`src/rtl/uart_rx_frame.sv`:
```
// uart_rx_frame: oversampling UART receiver, 8N1 by default.
// Define UART_RX_PARITY_EN to receive 8E1 frames with even-parity checking.
// Valid/strobe semantics: rx_data_ready, framing_error and parity_error are
// single-clock, mutually exclusive pulses, one at most per frame, registered
// one clock after the stop-bit mid-sample. rx_data changes only together
// with an rx_data_ready pulse; there is no back-pressure.
module uart_rx_frame #(
    parameter int CLK_FREQ   = 50_000_000,
    parameter int BAUD_RATE  = 115200,
    parameter int OVERSAMPLE = 16
) (
    input  logic       clk,
    input  logic       reset,
    input  logic       rx,
    output logic [7:0] rx_data,
    output logic       rx_data_ready,
    output logic       framing_error,
    output logic       parity_error,
    output logic [2:0] o_dbg_state
);

    localparam int DIV = CLK_FREQ / (BAUD_RATE * OVERSAMPLE);
    localparam int CW  = (DIV > 1) ? $clog2(DIV) : 1;
    localparam int TW  = $clog2(OVERSAMPLE);
    localparam logic [CW-1:0] DIV_LAST  = CW'(DIV - 1);
    localparam logic [TW-1:0] HALF_LAST = TW'(OVERSAMPLE / 2 - 1);
    localparam logic [TW-1:0] FULL_LAST = TW'(OVERSAMPLE - 1);

    typedef enum logic [2:0] {
        S_IDLE   = 3'd0,
        S_START  = 3'd1,
        S_DATA   = 3'd2,
        S_PARITY = 3'd3,
        S_STOP   = 3'd4,
        S_BREAK  = 3'd5
    } state_t;

    state_t          r_state;
    state_t          w_state_nx;
    logic            r_rx_meta;
    logic            r_rx_s;
    logic [CW-1:0]   r_baud_cnt;
    logic [TW-1:0]   r_tick_cnt;
    logic [2:0]      r_bit_cnt;
    logic [7:0]      r_shift;
    logic [7:0]      r_rx_data;
    logic            r_rx_data_ready;
    logic            r_framing_error;
    logic            r_parity_error;
    logic            w_tick;
    logic            w_half;
    logic            w_full;
    logic            w_restart;
    logic            w_clr_ticks;
    logic            w_shift_en;
    logic            w_ready;
    logic            w_ferr;
    logic            w_perr;
    logic            w_par_fault;

    assign w_tick = (r_baud_cnt == DIV_LAST);
    assign w_half = w_tick && (r_tick_cnt == HALF_LAST);
    assign w_full = w_tick && (r_tick_cnt == FULL_LAST);

`ifdef UART_RX_PARITY_EN
    logic r_par_bit;
    logic w_par_en;
    assign w_par_fault = ((^r_shift) != r_par_bit);
`else
    assign w_par_fault = 1'b0;
`endif

    // Two-flop synchroniser for the asynchronous serial line (idles high)
    always_ff @(posedge clk or negedge reset) begin
        if (!reset) begin
            r_rx_meta <= 1'b1;
            r_rx_s    <= 1'b1;
        end else begin
            r_rx_meta <= rx;
            r_rx_s    <= r_rx_meta;
        end
    end

    // Baud divider: free-runs, re-phased to the start edge of each frame
    always_ff @(posedge clk or negedge reset) begin
        if (!reset) begin
            r_baud_cnt <= '0;
        end else if (w_restart || w_tick) begin
            r_baud_cnt <= '0;
        end else begin
            r_baud_cnt <= r_baud_cnt + 1'b1;
        end
    end

    // Tick counter locating the mid-bit sample point within the current bit
    always_ff @(posedge clk or negedge reset) begin
        if (!reset) begin
            r_tick_cnt <= '0;
        end else if (w_clr_ticks) begin
            r_tick_cnt <= '0;
        end else if (w_tick) begin
            r_tick_cnt <= r_tick_cnt + 1'b1;
        end
    end

    // Data shift register (LSB first) and received-bit counter
    always_ff @(posedge clk or negedge reset) begin
        if (!reset) begin
            r_shift   <= '0;
            r_bit_cnt <= '0;
        end else if (w_restart) begin
            r_bit_cnt <= '0;
        end else if (w_shift_en) begin
            r_shift   <= {r_rx_s, r_shift[7:1]};
            r_bit_cnt <= r_bit_cnt + 1'b1;
        end
    end

`ifdef UART_RX_PARITY_EN
    // Captured parity bit, compared against the data once the stop bit is seen
    always_ff @(posedge clk or negedge reset) begin
        if (!reset) begin
            r_par_bit <= 1'b0;
        end else if (w_par_en) begin
            r_par_bit <= r_rx_s;
        end
    end
`endif

    // FSM state register
    always_ff @(posedge clk or negedge reset) begin
        if (!reset) begin
            r_state <= S_IDLE;
        end else begin
            r_state <= w_state_nx;
        end
    end

    // FSM next-state and per-sample control decode
    always_comb begin
        w_state_nx  = r_state;
        w_restart   = 1'b0;
        w_clr_ticks = 1'b0;
        w_shift_en  = 1'b0;
        w_ready     = 1'b0;
        w_ferr      = 1'b0;
        w_perr      = 1'b0;
`ifdef UART_RX_PARITY_EN
        w_par_en    = 1'b0;
`endif
        case (r_state)
            S_IDLE: begin
                if (!r_rx_s) begin
                    w_restart   = 1'b1;
                    w_clr_ticks = 1'b1;
                    w_state_nx  = S_START;
                end
            end
            S_START: begin
                if (w_half) begin
                    w_clr_ticks = 1'b1;
                    w_state_nx  = r_rx_s ? S_IDLE : S_DATA;
                end
            end
            S_DATA: begin
                if (w_full) begin
                    w_shift_en  = 1'b1;
                    w_clr_ticks = 1'b1;
                    if (r_bit_cnt == 3'd7) begin
`ifdef UART_RX_PARITY_EN
                        w_state_nx = S_PARITY;
`else
                        w_state_nx = S_STOP;
`endif
                    end
                end
            end
`ifdef UART_RX_PARITY_EN
            S_PARITY: begin
                if (w_full) begin
                    w_par_en    = 1'b1;
                    w_clr_ticks = 1'b1;
                    w_state_nx  = S_STOP;
                end
            end
`endif
            S_STOP: begin
                if (w_full) begin
                    w_clr_ticks = 1'b1;
                    if (!r_rx_s) begin
                        w_ferr     = 1'b1;
                        w_state_nx = S_BREAK;
                    end else begin
                        w_perr     = w_par_fault;
                        w_ready    = !w_par_fault;
                        w_state_nx = S_IDLE;
                    end
                end
            end
            S_BREAK: begin
                if (r_rx_s) begin
                    w_state_nx = S_IDLE;
                end
            end
            default: begin
                w_state_nx = S_IDLE;
            end
        endcase
    end

    // Registered output strobes and the held received byte
    always_ff @(posedge clk or negedge reset) begin
        if (!reset) begin
            r_rx_data       <= 8'h00;
            r_rx_data_ready <= 1'b0;
            r_framing_error <= 1'b0;
            r_parity_error  <= 1'b0;
        end else begin
            r_rx_data_ready <= w_ready;
            r_framing_error <= w_ferr;
            r_parity_error  <= w_perr;
            if (w_ready) begin
                r_rx_data <= r_shift;
            end
        end
    end

    assign rx_data       = r_rx_data;
    assign rx_data_ready = r_rx_data_ready;
    assign framing_error = r_framing_error;
    assign parity_error  = r_parity_error;
    assign o_dbg_state   = r_state;

endmodule
```
`config.mk`:
```
export PLATFORM = ihp-sg13g2
export DESIGN_NAME = uart_rx_frame
export DESIGN_NICKNAME = d
export VERILOG_FILES = /design/src/rtl/uart_rx_frame.sv
export SDC_FILE = /design/constraint.sdc
export NUM_CORES = 1
export LEC_CHECK = 0
export BUFFER_PORTS_ARGS = -buffer_cell sg13g2_buf_4
export CAP_MARGIN = 20
export CORE_MARGIN = 20
export CORE_UTILIZATION = 57
export DETAILED_ROUTE_END_ITERATION = 10
export PLACE_DENSITY = 0.8
export SYNTH_ARGS = -nofsm -noshare
export SYNTH_HDL_FRONTEND = slang
export SYNTH_SLANG_ARGS = --single-unit
```
`constraint.sdc`:
```
create_clock -name clk -period 1.7 [get_ports clk]
set_clock_uncertainty 0.2 [all_clocks]
set_input_delay 0.17 -clock clk [delete_from_list [all_inputs] [get_ports clk]]
set_output_delay 0.17 -clock clk [all_outputs]
set_load 0.05 [all_outputs]
```
# ---- Yosys cells after proc, flatten, opt, wreduce, memory -nomap -nowiden
# Cells that the tools add are included.
# Widths: inputs -> output; s select.
dict set report totals {
  register_bits 35
  output_inout_bits 14
  in_bits 3
}
dict set report classes {
  n_eq_ne 14
  add_sub_neg 3
  mux 25
  bitwise 1
  reduce_logical 9
}
# op count
set ops {}
lappend ops {{$mux 3} 9}
lappend ops {{$pmux 3 s5} 1}
lappend ops {{$ne 2x2->1 const B} 6}
lappend ops {{$mux 1} 10}
lappend ops {{$eq 3x3->1 const B} 3}
lappend ops {{$mux 4} 2}
lappend ops {{$reduce_and 6->1} 1}
lappend ops {{$add 5x1->5 const B} 1}
lappend ops {{$eq 5x5->1 const B} 1}
lappend ops {{$mux 5} 1}
lappend ops {{$add 4x1->4 const B} 1}
lappend ops {{$eq 4x3->1 const B} 1}
lappend ops {{$eq 4x4->1 const B} 1}
lappend ops {{$reduce_bool 2->1} 2}
lappend ops {{$add 3x1->3 const B} 1}
lappend ops {{$eq 3x1->1 const B} 1}
lappend ops {{$eq 3x2->1 const B} 1}
lappend ops {{$logic_not 3->1} 1}
lappend ops {{$pmux 1 s3} 1}
lappend ops {{$logic_and 1x1->1} 2}
lappend ops {{$mux 2} 1}
lappend ops {{$reduce_and 2->1} 1}
lappend ops {{$reduce_or 2->1} 1}
lappend ops {{$logic_or 1x1->1} 1}
lappend ops {{$not 1->1} 1}

# ---- Depth between registers and ports, before layout
# Gate-level depths: netlist (run 1).
dict set report logic_depth {
  ltp_word 6
  ltp_mapped 6
}

# ---- Least setup slack after synthesis (run 1)
# No wires, ideal clock.
dict set report synth_path {
  path_type {register -> register}
  startpoint {register r_state[0] (netlist: o_dbg_state[0])}
  endpoint {register r_bit_cnt[1]}
  t_arrival_ns 1.022
  required_time_ns 1.383
  slack_ns 0.361
  stages_incl_launch_ff 7
  period_less_slack_ns 1.339
  path_buffers 2
  setup_ns 0.117
  path_cell_list {dfrbpq_1 buf_1 nor2b_1 and2_1 buf_1 or4_1 nand2_1}
}
dict set report synth_between {
  elab_chain_len 3
  elab_cells_between_ends 6
}
# item line_no
set synth_rtl {}
lappend synth_rtl {{start, declared} 38} ;# state_t r_state;
lappend synth_rtl {{start signal, assigned} 135} ;# r_state <= w_state_nx;
lappend synth_rtl {{$eq 3x2->1 or $logic_not 3->1 (tied branches)} 151} ;# case (r_state)
lappend synth_rtl {{$mux 1} 151}
lappend synth_rtl {{$reduce_bool 2->1 (no line) or $mux 3 (tied branches)} -}
lappend synth_rtl {{end signal, assigned} 115} ;# r_bit_cnt <= r_bit_cnt + 1'b1;
lappend synth_rtl {{end, declared} 44} ;# logic [2:0] r_bit_cnt;
# Several ways; a longest one is shown, not always the timed one.
# A chain may end at the register's enable or synchronous reset.

# ---- Worst setup path in the final report (run 1)
dict set report layout_path {
  startpoint {register r_baud_cnt[0]}
  endpoint {register r_rx_data[4] (netlist: rx_data[4])}
}
dict set report layout_between {
  elab_chain_len 4
}
# item line_no
set layout_rtl {}
lappend layout_rtl {{start, declared} 42} ;# logic [CW-1:0] r_baud_cnt;
lappend layout_rtl {{start signal, assigned} 91} ;# r_baud_cnt <= r_baud_cnt + 1'b1;
lappend layout_rtl {{$eq 5x5->1} 61} ;# assign w_tick = (r_baud_cnt == DIV_LAST);
lappend layout_rtl {{$logic_and 1x1->1} 63} ;# assign w_full = w_tick && (r_tick_cnt == FULL_LAST);
lappend layout_rtl {{$mux 1} 188} ;# if (w_full) begin
lappend layout_rtl {{$mux 1} 151}
lappend layout_rtl {{end signal, assigned} 223} ;# r_rx_data <= r_shift;
lappend layout_rtl {{end, declared} 46} ;# logic [7:0] r_rx_data;
# Every way passes these cells.

==> metrics, run 1 <==
CTS tree=done; worst r2r path cells=6; # rows=18; Area contributors post-synth=dfrbpq_1, mux2_1, nor2_1, o21ai_1, xnor2_1; r2r setup slk=0.22 ns; Cell Count, Final, Fillers Out=183; final setup violation count=0; xor and xnor area share after synthesis=3.009%; leakage power=114.3 nW; Startpoint Class=flop; post-synthesis mux area share=10.66%; DR WL/cell=22.77 um; area leader, netlist=dfrbpq_1; Int Pwr=0.001539 W; Slew Viols, Final=0; min-delay src=r_shift[0]; simple-gate area share of the yosys netlist=17.87%; mapped cell area=2894 um^2; CTS Root Cell=buf_4; CP Capture Type=flop; maximum fanout along the worst path=6; DR iter-0 viols=79; htree depth=3; dpl cells=166; setup tns final=0 ns; # Taps=0; first-pass GRT wire length=6739 um; Comb pwr share=10.9%; CTS Buf Count=9; NetSw=0.0003535 W; FF+latch count, synth=35; initial antenna violation count=0; status=finished, final reports clean; worst path required time=1.60 ns; Buffers on Ports=15; worst r2r src=r_baud_cnt[0]; Synth warnings=1; Vias/cell=6.087; Worst-Skew Late Latency=0.22 ns; Compound-Gate Fraction of Synth Area=4.890%; GRT Overall Usage=5.073%; critical path arrival=1.38 ns; post-CTS sizing=0; Unique masters post-synth=28; # clock sinks=35; Final Hold Violating Endpoints=0; count leader, synth=dfrbpq_1; largest family of logic cells by synthesized area=simple AND/OR/NAND/NOR gates; core area=4834 um^2; Initial Utilization=59.87%; clock power share=20.7%; Synth Flop Type=dfrbpq_1; worst flop-to-flop path endpoint=rx_data[4]; # DRC=0; Detail Route Antenna Nets=0; top-level port count=17; Sw Share=18.68%; Layout area overhead=15.92%; die area=12380 um^2; Syn Area/Cell=20.10 um^2; Post-Synthesis Cells=144; unrepaired setup endpoints after global routing=no; ANT cells=0; layout cell share with drive strength beyond 1=15.30%; worst-margin pin slew=0.2261 ns; critical path class=flop to flop; DIE HEIGHT=111.3 um; post-layout minimum cycle time=1.478 ns; die width=111.3 um; peak supply drop=4.465 mV; Clk pin slew, worst setup/hold paths=0.04 ns; Flop pwr share=68.4%; Hold WC Path Type=flop to flop; post-layout net count=183; largest net degree at the start of global routing=9; DR pass1 iterations=4; Slew HR=90.98%; post-synth net total=147; sequential area share after synthesis=59.25%; vias=1114; RD Place Congestion=0.4797; max-fanout violation count=0; clk buf depth=2; drt total wl=4166 um; fmax=0.6767 GHz; WHS Endpoint=r_shift[0]; PD cells=564.2 nW/um^2; Synth top area share=59.25%; Tcrit/Tclk final=86.93%; Worst Hold Depth=1; GR Overflow Total=0; Post-synth top cells=dfrbpq_1, mux2_1, nor2_1; post-DP HPWL=3115 um; vias in the first global route=1088; Max-Cap Viols=0
[final cells by class]
type                            count  area (um^2)
Inverter                            8        43.55
Fill cell                         213         1479
Clock buffer                        9        130.6
Multi-Input combinational cell     92         1054
Clock inverter                      5        27.22
Sequential cell                    35         1715
Timing Repair Buffer               33        377.4
Tie cell                            1        7.258
[power by group through the flow]
stage               Sequential (W)  Clock, W  Combinational, W
global placement           0.00130         0          0.000188
global route               0.00130  0.000436          0.000227
floorplan                  0.00129         0          0.000162
detailed placement         0.00131         0          0.000197
CTS                        0.00129  0.000401          0.000205
finish                     0.00129  0.000391          0.000207
[worst max-delay path by stage]
stage,start,end,slack [ns],cells past startpoint
final,r_baud_cnt[0],rx_data[4],0.22,6
after global routing,r_baud_cnt[0],rx_data[4],0.11,6
after floorplan,o_dbg_state[0],r_bit_cnt[1],0.36,6
after detailed placement,r_baud_cnt[0],rx_data[4],0.27,6
after CTS,r_baud_cnt[0],rx_data[4],0.24,6
after global placement,r_baud_cnt[0],rx_data[3],0.31,6
[layer usage]
| layer | global-route usage, % | share of wire (%) | wire length (um) |
|---|---|---|---|
| Metal2 | 13.52 | 56 | 2333 |
| Metal3 | 7.564 | 42 | 1768 |
| Metal4 | 0 | 1.5 | 64 |
| Metal5 | 0 | 0 | 0 |
[cells by family after synthesis]
| kind of cell | count (synthesis) |
|---|---|
| simple gates | 54 |
| flops | 35 |
| mux | 17 |
| buf+inv | 16 |
| compound gates | 15 |
| xor+xnor | 6 |
| other cells | 1 |
[per-stage QoR]
| step | hold WS, ns | power, W | instance area (um^2) | setup slack (ns) | utilization [%] |
|---|---|---|---|---|---|
| after detailed placement | -0.01551 | 0.001505 | 3148 | 0.2671 | 65.13 |
| after floorplan | -0.01642 | 0.001455 | 2894 | 0.3610 | - |
| after global placement | -0.01501 | 0.001490 | 3148 | 0.3137 | 65.13 |
| final | 0.1209 | 0.001893 | 3355 | 0.2222 | 69.41 |
| after CTS | 0.1252 | 0.001900 | 3355 | 0.2441 | 69.41 |
| after global routing | 0.1373 | 0.001967 | 3355 | 0.1134 | 69.41 |
[flip-flops by register name, indices dropped and copies added, names as in the netlist]
| register | flops |
|---|---|
| r_shift | 8 |
| r_rx_meta | 1 |
| o_dbg_state | 3 |
| rx_data_ready | 1 |
| r_rx_s | 1 |
| r_baud_cnt | 5 |
| r_bit_cnt | 3 |
| framing_error | 1 |
| rx_data | 8 |
| r_tick_cnt | 4 |
[critical path, cell delays in order (launching register included)]
cell and delay (ns):
dfrbpq_1 0.22, nand2b_2 0.18, nor4_2 0.16, buf_1 0.17, nand3b_1 0.12, buf_1 0.15
mux2_1 0.16
[timing repair]
| action | 4_1_cts | 5_1_grt |
|---|---|---|
| hold buffers | 3 | 0 |
| hold endpoints to repair | 4 | 0 |
| setup buffers | 0 | 0 |
[layout by cell type, fill, tap and decap left out, drive strengths merged, types with 4 or more instances in the layout]
master	count
o21ai	8
nor2b	5
a21oi	6
xnor2	4
buf	39
dfrbpq	35
nand2	8
nand4	5
mux2	17
inv	13
nand2b	6
nor2	11
(Power assumes the default switching activity.)
==> run 2, diff against run 1 <==
Settings changed: ABC_CLOCK_PERIOD_IN_PS set to 1700, CORE_MARGIN 20 to not set.
==> metrics, run 2 (same netlist as run 1, synthesis figures left out) <==
ANT cells=0; Final Hold Violating Endpoints=0; CTS Buf Count=9; Worst Hold Depth=1; post-CTS sizing=0; Hold WC Path Type=flop to flop; dpl cells=164; Int Pwr=0.001539 W; clk buf depth=2; DR WL/cell=21.90 um; die area=11290 um^2; Tcrit/Tclk final=86.04%; Sw Share=18.42%; # rows=18; layout cell share with drive strength beyond 1=15.47%; status=finished, final reports clean; setup tns final=0 ns; Detail Route Antenna Nets=0; DR iter-0 viols=46; maximum fanout along the worst path=8; final core occ=69.58%; CP Capture Type=flop; drt total wl=3963 um; WHS Endpoint=rx_data[5]; NetSw=0.0003474 W; peak supply drop=3.849 mV; fill cell count=205; CTS tree=done; Final Hold Slack=0.1197 ns; core area=4801 um^2; Flop pwr share=68.6%; RD Place Congestion=0.4699; critical path class=flop to flop; CTS Root Cell=buf_4; Comb pwr share=11.0%; Clk pin slew, worst setup/hold paths=0.04 ns; Initial Utilization=60.28%; worst flop-to-flop path endpoint=rx_data[2]; initial antenna violation count=0; GR Overflow Total=0; first-pass GRT wire length=6746 um; Reg area=1715 um^2; worst-margin pin slew=0.2199 ns; vias=1072; Vias/cell=5.923; PD cells=564.7 nW/um^2; DIE HEIGHT=106.3 um; # Taps=0; fmax=0.6837 GHz; total power=0.001886 W; most frequent cells in the layout=dfrbpq_1, buf_4, mux2_1; Startpoint Class=flop; Max-Cap Viols=0; critical path arrival=1.36 ns; leakage power=116.0 nW; post-layout net count=181; worst path required time=1.60 ns; post-DP HPWL=2945 um; htree depth=3; Worst-Skew Late Latency=0.22 ns; max-fanout violation count=0; vias in the first global route=1157; Layout area overhead=15.42%; GRT Overall Usage=5.659%; worst r2r path cells=5; Buffers on Ports=15; Cell Count, Final, Fillers Out=181; Multi-input gate area=1054 um^2; Slew HR=91.23%; clock power share=20.4%; die width=106.3 um; largest net degree at the start of global routing=9; DR pass1 iterations=4; # DRC=0; leading cell type in the layout, fill and taps excluded=dfrbpq_1; post-layout minimum cycle time=1.463 ns; worst r2r src=o_dbg_state[2]; min-delay src=rx_data[5]; Slew Viols, Final=0; r2r setup slk=0.24 ns; top-level port count=17; final setup violation count=0; unrepaired setup endpoints after global routing=no; # clock sinks=35
## run 2: changes by cell type in the layout (fill, tap and decap cells not counted), sizes merged
cell	before	now
buf	39	37
## run 2: power by group through the flow
stage	sequential (W)	clock, W	combinational (W)
CTS	0.00129	0.000394	0.000208
floorplan	0.00129	0	0.000162
global route	0.00130	0.000424	0.000238
finish	0.00129	0.000385	0.000207
detailed placement	0.00131	0	0.000203
global placement	0.00130	0	0.000191
## run 2: final cells by class
| cell class | instances | area share (%) |
|---|---|---|
| sequential | 35 | 51.33 |
| multi-input combinational | 92 | 31.56 |
| timing repair buffer | 31 | 10.86 |
| clock buffer | 9 | 3.911 |
| inverter | 8 | 1.304 |
| clock inverter | 5 | 0.8148 |
| tie | 1 | 0.2173 |
## run 2: worst max-delay path by stage
stage              startpoint           end  slack, ns  cells past startpoint
6_report       o_dbg_state[2]    rx_data[2]       0.24                      5
5_1_grt        o_dbg_state[2]    rx_data[2]       0.14                      5
4_1_cts        o_dbg_state[2]    rx_data[2]       0.25                      5
3_5_place_dp   o_dbg_state[2]    rx_data[6]       0.29                      5
3_3_place_gp   o_dbg_state[2]    rx_data[2]       0.30                      5
2_1_floorplan  o_dbg_state[0]  r_bit_cnt[1]       0.36                      6
## run 2: what timing repair did
action / in CTS / in global routing
endpoints found under the hold margin: 6 / 0
setup buffers: 0 / 0
hold buffers: 3 / 0
## run 2: metal layers
layer   wire (um)  share of wire (%)  GRT usage [%]  up-vias
Metal3       1876                 47          9.825        9
Metal2       2025                 51          13.16      473
Metal4         61                1.5              0        0
Metal1          -                  -              -      590
Metal5          0                  0              0        -
## run 2: stage by stage
stage,setup slack (ns),area [um^2]
final,0.2373,3340
after global routing,0.1384,3340
after global placement,0.2975,3133
after floorplan,0.3610,2894
after CTS,0.2478,3340
after detailed placement,0.2912,3133
## run 2: worst max-delay path, cell delays in order (launching register included)
cell	delay, ns
dfrbpq_1	0.25
nor2b_1	0.18
nand3b_1	0.17
nand3b_1	0.17
buf_1	0.21
mux2_1	0.17
==> run 3, diff against run 2 <==
Settings changed: CORE_UTILIZATION 57 to 30, PLACE_DENSITY 0.8 to not set.
==> metrics, run 3 (same netlist as run 1, synthesis figures left out) <==
status=finished, violations left; failing checks=hold timing; most frequent cells in the layout=dfrbpq_1, buf_4, mux2_1; CTS Root Cell=buf_4; dpl cells=167; Tcrit/Tclk final=82.33%; Layout area overhead=15.55%; layout cell share with drive strength beyond 1=14.75%; largest net degree at the start of global routing=9; GRT Overall Usage=3.400%; crit-path max cell delay=0.22 ns; post-layout net count=183; post-layout minimum cycle time=1.400 ns; post-DP HPWL=2968 um; worst-margin pin slew=0.2515 ns; CP Capture Type=flop; Reg area=1715 um^2; CTS Buf Count=9; peak supply drop=2.879 mV; routed wl Metal3=1908 um; post-route cell area=3344 um^2; final setup violation count=0; dpl cell area=3153 um^2; die width=133.2 um; r2r setup slk=0.30 ns; worst path buffer plus inverter count=1; Worst-Skew Late Latency=0.22 ns; Hold WC Path Type=flop to flop; Slew Viols, Final=0; Slew HR=89.97%; htree depth=3; core area=9253 um^2; worst path cell trace=nand2b_2, nor4_2, nand4_1, buf_1, mux2_1; Vias/cell=5.880; GR Overflow Total=0; WL Metal4=4 um; critical path arrival=1.31 ns; postcts setup bufs=0; number of buffers added to fix hold violations after cts=2; fill cell count=591; vias=1076; leakage power=384.9 nW; clk buf depth=2; Initial Utilization=31.27%; die area=17750 um^2; Max-Cap Viols=0; Metal2 wire length=2148 um; Top Family by Delay on Critical Path=simple AND/OR/NAND/NOR gates; ANT cells=0; Clk pin slew, worst setup/hold paths=0.04 ns; worst r2r path cells=5; Startpoint Class=flop; DR WL/cell=22.19 um; vias in the first global route=1107; Multi-input gate area=1054 um^2; # clock sinks=35; DR pass1 iterations=3; leading cell type in the layout, fill and taps excluded=dfrbpq_1; first-pass GRT wire length=6559 um; # DRC=0; critical path class=flop to flop; WP depth=5; drt total wl=4061 um; Worst Hold Depth=0; min-delay src=r_rx_meta; worst r2r src=r_baud_cnt[0]; # Taps=0; post-CTS sizing=0; Setup crit start=r_baud_cnt[0]; PD cells=565.5 nW/um^2; Detail Route Antenna Nets=0; fmax=0.7145 GHz; CTS tree=done; Cell Count, Final, Fillers Out=183; worst path required time=1.61 ns; slowest CP cell=dfrbpq_1; total power=0.001891 W; initial antenna violation count=0; maximum fanout along the worst path=8; DR iter-0 viols=56; setup tns final=0 ns; Final Hold Violating Endpoints=1; # rows=25; unrepaired setup endpoints after global routing=no; Final Hold Slack=-0.0009842 ns; Buffers on Ports=15; RD Place Congestion=0.4826; max-fanout violation count=0; DIE HEIGHT=133.2 um; top-level port count=17
==> run 3: changes by cell type in the layout (fill, tap and decap cells not counted) <==
| cell | previous run | this run |
|---|---|---|
| buf_1 | 12 | 16 |
| buf_2 | 1 | 0 |
| dlygate4sd3_1 | 3 | 2 |
==> run 3: power breakdown <==
part	internal, W	total (W)	switching, W
Sequential	0.00124	0.00129	0.0000539
Combinational	0.0000962	0.000200	0.000104
Clock	0.000202	0.000398	0.000195
Total	0.00154	0.00189	0.000353
==> run 3: area by class of cell <==
cell class / instances / share of cell area [%]
multi-input combinational: 92 / 31.52
inverter: 8 / 1.302
sequential: 35 / 51.28
tie: 1 / 0.2170
clock inverter: 5 / 0.8139
clock buffer: 9 / 3.907
timing repair buffer: 33 / 10.96
==> run 3: final timing paths <==
check / to
worst max-delay path: r_shift[3]
worst min-delay path: r_rx_s
worst max register to register: r_shift[3]
worst min register to register: r_rx_s
max in group asynchronous: o_dbg_state[0]
min in group asynchronous: r_shift[4]
==> run 3: layer usage <==
layer | share of wire, % | track usage [%]
Metal5 | 0 | 0
Metal4 | 0.098 | 0
Metal3 | 47 | 5.834
Metal2 | 53 | 7.998
==> run 3: worst register-to-register path: cells and delay by family, from the launching register on <==
kind	cells	stage delay (ns)
buffers and inverters	1	0.20
multiplexers	1	0.17
flip-flops	1	0.22
AND/OR/NAND/NOR	3	0.49
==> run 3: stage by stage <==
step                      setup WS (ns)  hold slack (ns)  utilization [%]
final                            0.3005       -0.0009842            36.14
after global routing             0.2006         0.008418            36.14
after CTS                        0.2968         0.002143            36.14
after detailed placement         0.3160        -0.008710            34.08
after global placement           0.3331         -0.01297            34.08
after floorplan                  0.3610         -0.01642                -
